==> config.mk <==
export PLATFORM = asap7
export DESIGN_NAME = link_vc_scheduler_flat
export DESIGN_NICKNAME = d
export VERILOG_FILES = /design/src/rtl/noc_pkg.sv /design/src/rtl/router2router.sv /design/src/rtl/link_vc_scheduler_rr_arbiter.sv /design/src/rtl/link_vc_scheduler.sv /design/src/flat_wrapper.sv
export SDC_FILE = /design/constraint.sdc
export NUM_CORES = 1
export LEC_CHECK = 0
export ABC_AREA = 1
export ABC_CLOCK_PERIOD_IN_PS = 170
export BUFFER_PORTS_ARGS = -buffer_cell BUFx2_ASAP7_75t_R
export CAP_MARGIN = 20
export CORE_UTILIZATION = 46
export CORNER = BC
export CTS_CLUSTER_DIAMETER = 20
export DETAILED_ROUTE_END_ITERATION = 10
export PLACE_DENSITY_LB_ADDON = 0.12
export SYNTH_ARGS = -nofsm -noshare
export SYNTH_HDL_FRONTEND = slang
export SYNTH_SLANG_ARGS = --single-unit
==> constraint.sdc <==
# times in ps, capacitances in fF
create_clock -name clk -period 170 [get_ports clk]
set_clock_uncertainty 10 [all_clocks]
set_input_delay 8.5 -clock clk [delete_from_list [all_inputs] [get_ports clk]]
set_output_delay 8.5 -clock clk [all_outputs]
set_load 0.5 [all_outputs]
==> src/rtl/noc_pkg.sv <==
// noc_pkg: shared NoC types for the router output stage.
// Holds the flit format, the flit label enum, the VC count and index type,
// the width of the per-VC allocation guard counter and the per-source states.
package noc_pkg;

  localparam int VC_NUM        = 2;
  localparam int VC_IDX_W      = (VC_NUM > 1) ? $clog2(VC_NUM) : 1;
  localparam int ALLOC_GUARD_W = 4;
  localparam int FLIT_DATA_W   = 32;

  typedef logic [VC_IDX_W-1:0] vc_idx_t;

  typedef enum logic [1:0] {
    HEAD     = 2'd0,
    BODY     = 2'd1,
    TAIL     = 2'd2,
    HEADTAIL = 2'd3
  } flit_label_t;

  typedef struct packed {
    flit_label_t             flit_label;
    vc_idx_t                 vc_id;
    logic [FLIT_DATA_W-1:0]  data;
  } flit_t;

  // Per-source state: IDLE holds no downstream VC, ACTIVE holds one.
  localparam logic [0:0] SRC_IDLE   = 1'b0;
  localparam logic [0:0] SRC_ACTIVE = 1'b1;

  // A flit that opens a packet and may therefore request a VC.
  function automatic logic isHead(input flit_label_t label);
    return (label == HEAD) || (label == HEADTAIL);
  endfunction

  // A flit that closes a packet and therefore releases its VC.
  function automatic logic isTail(input flit_label_t label);
    return (label == TAIL) || (label == HEADTAIL);
  endfunction

endpackage

==> src/rtl/router2router.sv <==
// router2router: point-to-point link between two routers.
// The upstream side drives flits; the downstream side reports per-VC
// on/off flow control and whether each VC is free for a new packet.
interface router2router;
  import noc_pkg::*;

  flit_t               data;
  logic                is_valid;
  logic [VC_NUM-1:0]   is_on_off;
  logic [VC_NUM-1:0]   is_allocatable;

  modport upstream   (output data, is_valid, input  is_on_off, is_allocatable);
  modport downstream (input  data, is_valid, output is_on_off, is_allocatable);

endinterface

==> src/rtl/link_vc_scheduler_rr_arbiter.sv <==
// rr_arbiter: N-way round-robin arbiter with a one-hot grant.
// The search starts at the pointer; when 'advance' is high the pointer
// moves to one past the current winner at the next clock edge.
module rr_arbiter #(
  parameter int N = 2
) (
  input  logic         clk,
  input  logic         rst,
  input  logic [N-1:0] req,
  input  logic         advance,
  output logic [N-1:0] grant
);

  localparam int PTR_W = (N > 1) ? $clog2(N) : 1;

  logic [PTR_W-1:0] r_ptr;
  logic [PTR_W-1:0] w_nextPtr;
  logic [PTR_W-1:0] w_idx;
  logic             w_found;

  // Pick the first requester at or after the pointer, wrapping around
  always_comb begin
    grant     = '0;
    w_nextPtr = r_ptr;
    w_idx     = '0;
    w_found   = 1'b0;
    for (int k = 0; k < N; k++) begin
      w_idx = PTR_W'((int'(r_ptr) + k) % N);
      if (!w_found && req[w_idx]) begin
        grant[w_idx] = 1'b1;
        w_found      = 1'b1;
        w_nextPtr    = PTR_W'(((int'(r_ptr) + k) % N + 1) % N);
      end
    end
  end

  // Move the pointer past the winner only when the grant is consumed
  always_ff @(posedge clk) begin
    if (rst) begin
      r_ptr <= '0;
    end else if (advance) begin
      r_ptr <= w_nextPtr;
    end
  end

endmodule

==> src/rtl/link_vc_scheduler.sv <==
// link_vc_scheduler: shares one router-to-router link among VC_NUM source
// queues. Head flits are given the lowest free downstream VC (one allocation
// per cycle, round-robin among requesters), then sources holding a VC with
// downstream permission compete flit-by-flit for the link. The chosen flit is
// rewritten with its downstream vc_id and registered onto the link.
// Optional feature macro: LINK_VC_SCHED_FASTPATH_EN lets a source compete for
// the link in the same cycle its VC is allocated.
module link_vc_scheduler
  import noc_pkg::*;
#(
  parameter int ALLOC_GUARD = 2
) (
  input  logic               clk,
  input  logic               rst,
  input  flit_t              src_data [VC_NUM],
  input  logic [VC_NUM-1:0]  src_valid,
  output logic [VC_NUM-1:0]  src_ready,
  router2router.upstream     link
);

  logic [0:0]               r_srcState [VC_NUM];
  vc_idx_t                  r_dvc      [VC_NUM];
  logic [VC_NUM-1:0]        r_reserved;
  logic [ALLOC_GUARD_W-1:0] r_guard    [VC_NUM];
  flit_t                    r_linkData;
  logic                     r_linkValid;

  logic [VC_NUM-1:0] w_vcFree;
  logic              w_anyFree;
  vc_idx_t           w_freeVc;
  logic [VC_NUM-1:0] w_vaReq;
  logic [VC_NUM-1:0] w_vaGrant;
  logic              w_vaValid;
  logic              w_protoErr;
  vc_idx_t           w_effDvc [VC_NUM];
  logic [VC_NUM-1:0] w_saReq;
  logic [VC_NUM-1:0] w_saGrant;
  logic              w_saValid;
  vc_idx_t           w_saVc;
  flit_t             w_saFlit;
  logic              w_saTail;

  // Find the free VCs and the lowest-index one among them
  always_comb begin
    w_vcFree  = '0;
    w_anyFree = 1'b0;
    w_freeVc  = '0;
    for (int v = VC_NUM - 1; v >= 0; v--) begin
      w_vcFree[v] = link.is_allocatable[v] & ~r_reserved[v] & (r_guard[v] == '0);
      if (w_vcFree[v]) begin
        w_anyFree = 1'b1;
        w_freeVc  = vc_idx_t'(v);
      end
    end
  end

  // Idle sources with a head flit request a VC; body/tail at idle is an error
  always_comb begin
    w_vaReq    = '0;
    w_protoErr = 1'b0;
    for (int i = 0; i < VC_NUM; i++) begin
      if ((r_srcState[i] == SRC_IDLE) && src_valid[i]) begin
        w_vaReq[i] = isHead(src_data[i].flit_label) & w_anyFree;
        if (!isHead(src_data[i].flit_label)) begin
          w_protoErr = 1'b1;
        end
      end
    end
  end

  rr_arbiter #(.N(VC_NUM)) u_vaArb (
    .clk     (clk),
    .rst     (rst),
    .req     (w_vaReq),
    .advance (w_vaValid),
    .grant   (w_vaGrant)
  );

  assign w_vaValid = |w_vaGrant;

  // Sources holding a VC whose downstream is on compete for the link
  always_comb begin
    w_saReq = '0;
    for (int i = 0; i < VC_NUM; i++) begin
      w_effDvc[i] = r_dvc[i];
      w_saReq[i]  = (r_srcState[i] == SRC_ACTIVE) & src_valid[i] & link.is_on_off[r_dvc[i]];
`ifdef LINK_VC_SCHED_FASTPATH_EN
      if (w_vaGrant[i]) begin
        w_effDvc[i] = w_freeVc;
        w_saReq[i]  = link.is_on_off[w_freeVc];
      end
`endif
    end
  end

  rr_arbiter #(.N(VC_NUM)) u_saArb (
    .clk     (clk),
    .rst     (rst),
    .req     (w_saReq),
    .advance (w_saValid),
    .grant   (w_saGrant)
  );

  assign w_saValid = |w_saGrant;
  assign src_ready = w_saGrant;

  // Mux the granted flit and stamp it with its downstream VC
  always_comb begin
    w_saVc   = '0;
    w_saFlit = '0;
    for (int i = 0; i < VC_NUM; i++) begin
      if (w_saGrant[i]) begin
        w_saVc   = w_effDvc[i];
        w_saFlit = src_data[i];
      end
    end
    w_saFlit.vc_id = w_saVc;
    w_saTail       = w_saValid & isTail(w_saFlit.flit_label);
  end

  // Track source ownership, VC reservations and post-release guard timers
  always_ff @(posedge clk) begin
    if (rst) begin
      for (int i = 0; i < VC_NUM; i++) begin
        r_srcState[i] <= SRC_IDLE;
        r_dvc[i]      <= '0;
        r_guard[i]    <= '0;
      end
      r_reserved <= '0;
    end else begin
      for (int i = 0; i < VC_NUM; i++) begin
        if (w_vaGrant[i]) begin
          r_srcState[i] <= SRC_ACTIVE;
          r_dvc[i]      <= w_freeVc;
        end
        if (w_saGrant[i] && w_saTail) begin
          r_srcState[i] <= SRC_IDLE;
        end
        if (r_guard[i] != '0) begin
          r_guard[i] <= r_guard[i] - 1'b1;
        end
      end
      if (w_vaValid) begin
        r_reserved[w_freeVc] <= 1'b1;
      end
      if (w_saTail) begin
        r_reserved[w_saVc] <= 1'b0;
        r_guard[w_saVc]    <= ALLOC_GUARD_W'(ALLOC_GUARD);
      end
    end
  end

  // Register the granted flit onto the link; data holds on idle cycles
  always_ff @(posedge clk) begin
    if (rst) begin
      r_linkValid <= 1'b0;
      r_linkData  <= '0;
    end else begin
      r_linkValid <= w_saValid;
      if (w_saValid) begin
        r_linkData <= w_saFlit;
      end
    end
  end

  assign link.data     = r_linkData;
  assign link.is_valid = r_linkValid;

  // Flag body/tail flits presented by a source that holds no VC
  always @(posedge clk) begin
    if (!rst) begin
      assert (!w_protoErr)
        else $warning("link_vc_scheduler: body/tail flit at a source holding no VC");
    end
  end

endmodule
==> src/flat_wrapper.sv <==
// flat-port wrapper written by rule: the top's interface ports become plain ports
module link_vc_scheduler_flat import noc_pkg::*;
#(
  parameter int ALLOC_GUARD = 2
)
  (clk, rst, src_data, src_valid, src_ready, link_data, link_is_valid, link_is_on_off, link_is_allocatable);
  router2router link_i ();
  input  logic clk;
  input  logic rst;
  input  flit_t src_data[VC_NUM];
  input  logic [VC_NUM-1:0] src_valid;
  output logic [VC_NUM-1:0] src_ready;
  output wire logic [$bits(link_i.data)-1:0] link_data;
  output wire logic [$bits(link_i.is_valid)-1:0] link_is_valid;
  input wire logic [$bits(link_i.is_on_off)-1:0] link_is_on_off;
  input wire logic [$bits(link_i.is_allocatable)-1:0] link_is_allocatable;
  assign link_data = link_i.data;
  assign link_is_valid = link_i.is_valid;
  assign link_i.is_on_off = link_is_on_off;
  assign link_i.is_allocatable = link_is_allocatable;
  link_vc_scheduler #(.ALLOC_GUARD(ALLOC_GUARD)) u_core (.clk(clk), .rst(rst), .src_data(src_data), .src_valid(src_valid), .src_ready(src_ready), .link(link_i));
endmodule
==> flow_summary_export.csv, run 1 <==
group,metric,value,unit
outcome,status,"finished with violations",
outcome,violations,"negative setup slack",
floorplan,rows,34,
grt,first_global_vias,3928,
synth,postSynthAreaPerCell,0.126,µm²
placement,dpl.hpwl,704,µm
sta,final_hold_viol_count,0,
cells_and_area,fin_cells,769,
hold_path,hold_path.class,"in -> reg",
sta,relSlewSlack,71.6,%
placement,port_buffers,113,
worst_setup_path,worstReg2RegEnd,"u_core.link.data[30]$_SDFFE_PP0P_",
detailed_routing,routed_wl,1590,µm
detailed_routing,drc,0,
worst_setup_path,crit_chain,"NAND2x2, INVx2, OAI21x1, AOI21x1, BUFx3, BUFx6f, BUFx6f",
sta,rsz0062_at_grt,"true",
worst_setup_path,critPathCaptureType,"output port",
cells_and_area,fin_nets,779,
synth,syn_area,41.5,µm²
cts,htree_num_levels,2,
worst_setup_path,cpMaxStageDelayCell,"DFFHQNx2",
pwr,vdd_drop_max,7.89,mV
cts,cts.sinks,52,
cells_and_area,mostFrequentLayoutCells,"BUFx2, INVx1, DFFHQNx1, BUFx3, AOI21x1",
synth,ys_seq_area_share,36.6,%
worst_setup_path,cp_max_fo,4,
cells_and_area,drive_gt1_share,62.2,%
sta,period_share,121,%
detailed_routing,wl_m4,180,µm
worst_setup_path,cp_data_required_time,152,ps
detailed_routing,first_pass_iters,4,
sta,worst_slack,-35.8,ps
sta,tightest_slew,91.0,ps
cts,cts_buffers,5,
cts,clkTransAtPathRegs,32,ps
cts,clk_latency,42,ps
job,max_cap_viol_count,0,
sta,drv_slew,0,
floorplan,die_y,11.5,µm
cells_and_area,final_util,85.8,%
grt,track_usage,10.5,%
synth,postSynthCellCount,330,
cells_and_area,num_antenna_cells,0,
placement,dp_cells,535,
cts,cts_root_buf,"BUFx2",
cells_and_area,layout_commonest_cell,"BUFx2",
cts,cts_buffer_depth,2,
worst_setup_path,worst_ep_arrival_time,187,ps
sta,post-route-min-period,206,ps
worst_setup_path,r2r-start,"u_core.r_dvc[0][0]$_DFFE_PP_",
worst_setup_path,cpPeakStageDelay,57,ps
hold_path,min_to,"u_core.link.data[33]$_SDFFE_PP0P_",
floorplan,io_pins,116,
synth,ys_top_cells_by_area,"DFFHQNx1, NAND2x1, AOI22x1",
floorplan,dieArea,132,µm²
worst_setup_path,cp-start-kind,"flop",
detailed_routing,dr.first_iter.drc_count,64,
worst_setup_path,crit_top_cell,"BUFx6f",
synth,synth_top_area_share,36.6,%
worst_setup_path,path_buf_inv,4,
placement,gp_congestion,0.518,
sta,setup_viol,51,
pwr,powerDensity,20600,nW/µm²
floorplan,floorplan.initialDensity,47.8,%
sta,max_freq,4860,MHz
pwr,leakage,53.7,nW
detailed_routing,wl_per_cell,2.07,µm
hold_path,min-delay-start,"rst",
detailed_routing,vias,4812,
synth,syn_nets,408,
worst_setup_path,crit_type,"reg -> out",
grt,grt_max_degree,42,
detailed_routing,detail-route-antenna-nets,0,
cells_and_area,seq_area,15.2,µm²
cells_and_area,area_growth_syn_to_layout,79.5,%
worst_setup_path,r2r_cells,9,
grt,grt_pass1_wl,1840,µm
detailed_routing,vias_per_cell,6.26,
synth,post_synth_num_cell_types,25,
synth,synth_top_area_cell,"DFFHQNx1",
floorplan,die_x,11.5,µm
cells_and_area,multi_input_area,23.2,µm²
worst_setup_path,r2r_slack,-29,ps
cells_and_area,nFillCells,263,
detailed_routing,wl_m2,467,µm
synth,synth-seq-cells,52,
synth,ys_warn_count,1,
cts,tritoncts,"built",
worst_setup_path,crit_family,"flip-flops",
hold_path,hold_depth,4,
detailed_routing,route.m3.wl,824,µm
floorplan,core_area,86.8,µm²
grt,overflow,0,
worst register-to-register path, stage by stage (launching register included):
cell,delay (ps)
DFFHQNx2,56
INVx2,9
NAND2x1,12
AOI21x1,12
AOI21x1,15
BUFx3,19
BUFx6f,18
BUFx12f,17
AOI22x1,11
AOI21x1,10
routing by layer:
| metal | up-vias | part of all wire (%) | global-route usage, % |
|---|---|---|---|
| M6 | 4 | 0 | 0 |
| M4 | 101 | 11 | 2.36 |
| M7 | - | 0.19 | 0 |
| M3 | 401 | 52 | 22.7 |
| M1 | 1796 | - | - |
| M2 | 2506 | 29 | 22.5 |
| M5 | 4 | 7.0 | 3.46 |
metrics by stage:
stage               hold WS [ps]  cell area [µm²]  setup TNS, ps  setup slack [ps]  power [mW]
floorplan                  0.840             42.0           -614             -18.8       0.944
global placement            13.8             54.6           -587             -14.5        1.11
detailed placement          14.0             54.6           -665             -16.5        1.12
CTS                        -30.2             67.0          -1056             -31.3        1.44
global route               0.545             74.5          -1603             -42.0        1.56
finish                      1.08             74.5          -1271             -35.8        1.53
cell type report:
type / count / area share, %
multi-input cells: 200 / 31.2
repair buffers: 381 / 41.1
well taps: 68 / 2.66
clock buffers: 7 / 0.901
inverters: 61 / 3.74
flip-flops and latches: 52 / 20.4
timing repair:
action,CTS,global route
hold buffers,113,90
setup endpoints to repair,49,53
pin swaps,42,21
gates resized for setup,42,6
hold endpoints to repair,41,33
setup buffers,14,5
gates cloned,5,1
sequential cells by signal (all words and copies together), names as in the netlist:
name and count:
u_core.link.data 35, u_core.r_guard 8, u_core.r_dvc 2, u_core.r_reserved 2, u_core.r_srcState 2, u_core.link.is_valid 1, u_core.u_saArb.r_ptr 1, u_core.u_vaArb.r_ptr 1
Yosys cell counts (all sizes together):
cell    number
NAND2       63
INV         61
DFFHQN      52
AOI21       42
AOI22       34
NOR2        24
BUF         17
OAI21       10
AND2         6
AND3         3
AO21         3
OA21         3
AOI211       2
NAND3        2
OA211        2
OR3          2
AO221        1
OR2          1
XNOR2        1
XOR2         1
kinds of logic (layout without fill, tap and decap cells):
kind of cell / Yosys count / after routing / synth area share [%]
buffers and inverters: 78 / 449 / 10.2
AOI/OAI and AO/OA: 97 / 97 / 29.7
DFF: 52 / 52 / 36.6
and+or+nand+nor: 101 / 101 / 22.8
xor gates and xnor gates: 2 / 2 / 0.773
worst max-delay path by stage:
stage,from,end,depth (start not counted)
2_1_floorplan,u_core.r_dvc[0][0]$_DFFE_PP_,u_core.r_guard[1][2]$_SDFFE_PP0P_,10
3_3_place_gp,u_core.r_dvc[0][0]$_DFFE_PP_,u_core.link.data[19]$_SDFFE_PP0P_,8
3_5_place_dp,u_core.r_dvc[0][0]$_DFFE_PP_,u_core.link.data[4]$_SDFFE_PP0P_,8
4_1_cts,u_core.r_dvc[0][0]$_DFFE_PP_,src_ready[0],7
5_1_grt,u_core.r_dvc[0][0]$_DFFE_PP_,src_ready[0],7
6_report,u_core.r_dvc[0][0]$_DFFE_PP_,src_ready[0],7
power by group:
group	switching (mW)	leakage (nW)	total, mW	internal, mW
logic	0.337	44.6	0.712	0.375
registers	0.0342	8.64	0.579	0.544
clock network	0.152	0.489	0.240	0.0880
total	0.524	53.7	1.53	1.01
(Power assumes the default switching activity.)
==> run 2: changes to the inputs <==
--- a/config.mk
+++ b/config.mk
@@ -6,10 +6,10 @@
 export NUM_CORES = 1
 export LEC_CHECK = 0
 export ABC_AREA = 1
-export ABC_CLOCK_PERIOD_IN_PS = 170
+export ABC_CLOCK_PERIOD_IN_PS = 240
 export BUFFER_PORTS_ARGS = -buffer_cell BUFx2_ASAP7_75t_R
 export CAP_MARGIN = 20
-export CORE_UTILIZATION = 46
+export CORE_UTILIZATION = 55
 export CORNER = BC
 export CTS_CLUSTER_DIAMETER = 20
 export DETAILED_ROUTE_END_ITERATION = 10
==> constraint.sdc (replaced) <==
# times in ps, capacitances in fF
create_clock -name clk -period 240 [get_ports clk]
set_clock_uncertainty 10 [all_clocks]
set_input_delay 12 -clock clk [delete_from_list [all_inputs] [get_ports clk]]
set_output_delay 12 -clock clk [all_outputs]
set_load 0.5 [all_outputs]
==> flow_summary_export.csv, run 2 (synthesis gave the netlist of run 1 again) <==
group,metric,value,unit
worst_setup_path,cp-start-kind,"flop",
cells_and_area,num_antenna_cells,0,
pwr,total_power,0.980,mW
placement,dpl_cell_area,50.8,µm²
cells_and_area,layout_commonest_cell,"BUFx2",
sta,period_share,98.8,%
worst_setup_path,worstReg2RegEnd,"u_core.link.data[20]$_SDFFE_PP0P_",
cts,tritoncts,"built",
worst_setup_path,worst_ep_arrival_time,215,ps
worst_setup_path,crit_type,"reg -> out",
detailed_routing,wl_per_cell,2.24,µm
detailed_routing,routed_wl,1600,µm
cts,htree_num_levels,2,
worst_setup_path,crit_family,"flip-flops",
grt,grt_max_degree,35,
worst_setup_path,r2r-start,"u_core.r_dvc[0][0]$_DFFE_PP_",
sta,relSlewSlack,72.7,%
grt,overflow,0,
pwr,vdd_drop_max,4.75,mV
floorplan,core_area,72.3,µm²
placement,dp_cells,494,
pwr,powerDensity,14600,nW/µm²
cells_and_area,nFillCells,153,
floorplan,die_y,10.7,µm
hold_path,min-delay-start,"rst",
floorplan,io_pins,116,
cts,cts_buffer_depth,2,
detailed_routing,highest_layer,"M5",
floorplan,die_x,10.7,µm
cells_and_area,area_growth_syn_to_layout,62.2,%
worst_setup_path,crit_chain,"NAND2x2, INVx1, OAI21x1, AOI21x1, BUFx10, BUFx2",
worst_setup_path,path_buf_inv,3,
outcome,status,"completed",
hold_path,hold_path.class,"in -> reg",
cells_and_area,fin_area,67.3,µm²
detailed_routing,vias_per_cell,6.59,
worst_setup_path,cpPeakStageDelay,57,ps
detailed_routing,vias,4707,
cells_and_area,fin_cells,714,
hold_path,min_to,"u_core.link.data[23]$_SDFFE_PP0P_",
worst_setup_path,r2r_cells,10,
worst_setup_path,cp_data_required_time,218,ps
cells_and_area,drive_gt1_share,56.3,%
sta,max_freq,4220,MHz
cells_and_area,fin_nets,729,
detailed_routing,first_pass_iters,4,
placement,dpl.hpwl,643,µm
cts,clkTransAtPathRegs,36,ps
worst_setup_path,critPathCaptureType,"output port",
sta,post-route-min-period,237,ps
placement,gp_congestion,0.526,
detailed_routing,drc,0,
sta,tightest_slew,87.5,ps
cts,clk_latency,44,ps
worst_setup_path,r2r_slack,3,ps
worst_setup_path,cpMaxStageDelayCell,"DFFHQNx2",
floorplan,rows,31,
detailed_routing,route.m3.wl,782,µm
grt,track_usage,11.5,%
detailed_routing,dr.first_iter.drc_count,72,
job,max_cap_viol_count,0,
hold_path,hold_depth,3,
sta,setup_viol,0,
sta,drv_slew,0,
grt,grt_pass1_wl,1670,µm
cells_and_area,multi_input_area,22.1,µm²
detailed_routing,detail-route-antenna-nets,0,
detailed_routing,wl_m4,240,µm
cts,cts_root_buf,"BUFx2",
detailed_routing,wl_m2,471,µm
cells_and_area,mostFrequentLayoutCells,"BUFx2, INVx1, NAND2x1, DFFHQNx1, AOI21x1",
cells_and_area,seq_area,15.2,µm²
floorplan,dieArea,114,µm²
pwr,leakage,46.5,nW
grt,first_global_vias,3651,
worst_setup_path,cp_max_fo,17,
placement,port_buffers,113,
sta,final_hold_viol_count,0,
cts,cts_buffers,5,
cts,cts.sinks,52,
cells_and_area,largest_reg_flops,35,
sta,hold_ws,0.223,ps
floorplan,floorplan.initialDensity,57.4,%
run 2: cell type report:
cell class	instances	share of cell area (%)
Tap cell	62	2.69
Timing Repair Buffer	331	36.9
Multi-Input combinational cell	200	32.8
Sequential cell	52	22.6
Inverter	61	4.07
Clock buffer	8	0.932
run 2: power by group:
part,switching [mW],internal (mW)
combinational,0.214,0.195
sequential,0.0278,0.387
clock,0.108,0.0491
total,0.349,0.631
run 2: metal layers:
| layer | GRT usage (%) | up-vias |
|---|---|---|
| M2 | 23.4 | 2381 |
| M6 | 0 | 0 |
| M7 | 0 | - |
| M1 | - | 1697 |
| M4 | 3.50 | 100 |
| M3 | 24.6 | 529 |
| M5 | 4.13 | 0 |
run 2: worst max-delay path by stage:
stage	startpoint	end	slack, ps	cells after the start
2_1_floorplan	u_core.r_dvc[0][0]$_DFFE_PP_	u_core.r_guard[1][2]$_SDFFE_PP0P_	46	10
3_3_place_gp	u_core.r_dvc[0][0]$_DFFE_PP_	u_core.link.data[15]$_SDFFE_PP0P_	34	8
3_5_place_dp	u_core.r_dvc[0][0]$_DFFE_PP_	u_core.link.data[18]$_SDFFE_PP0P_	32	8
4_1_cts	u_core.r_dvc[0][1]$_DFFE_PP_	src_ready[1]	0.8	5
5_1_grt	u_core.r_dvc[0][0]$_DFFE_PP_	src_ready[0]	-5	6
6_report	u_core.r_dvc[0][0]$_DFFE_PP_	src_ready[0]	3	6
run 2: what timing repair did:
item / in CTS / in global routing
gates resized for setup: 3 / 4
gates cloned: 0 / 2
pin swaps: 0 / 1
setup buffers: 1 / 5
setup endpoints to repair: 2 / 14
hold endpoints to repair: 39 / 38
hold buffers: 104 / 100
run 2: metrics by stage:
step | util (%) | worst slack (ps) | setup TNS (ps)
floorplan | - | 46.0 | 0
global placement | 70.2 | 34.1 | 0
detailed placement | 70.2 | 32.5 | 0
CTS | 81.8 | 0.844 | 0
global route | 93.0 | -4.50 | -17.9
finish | 93.0 | 2.86 | 0
run 2: worst reg2reg max path, stage by stage, from the launching register on:
cell      delay, ps
DFFHQNx2         57
NAND2x2          16
INVx1             9
OAI21x1          17
NAND2x1          19
INVx3            22
BUFx12f          21
AOI22x1          17
BUFx2            17
AOI21x1           8
BUFx2            17
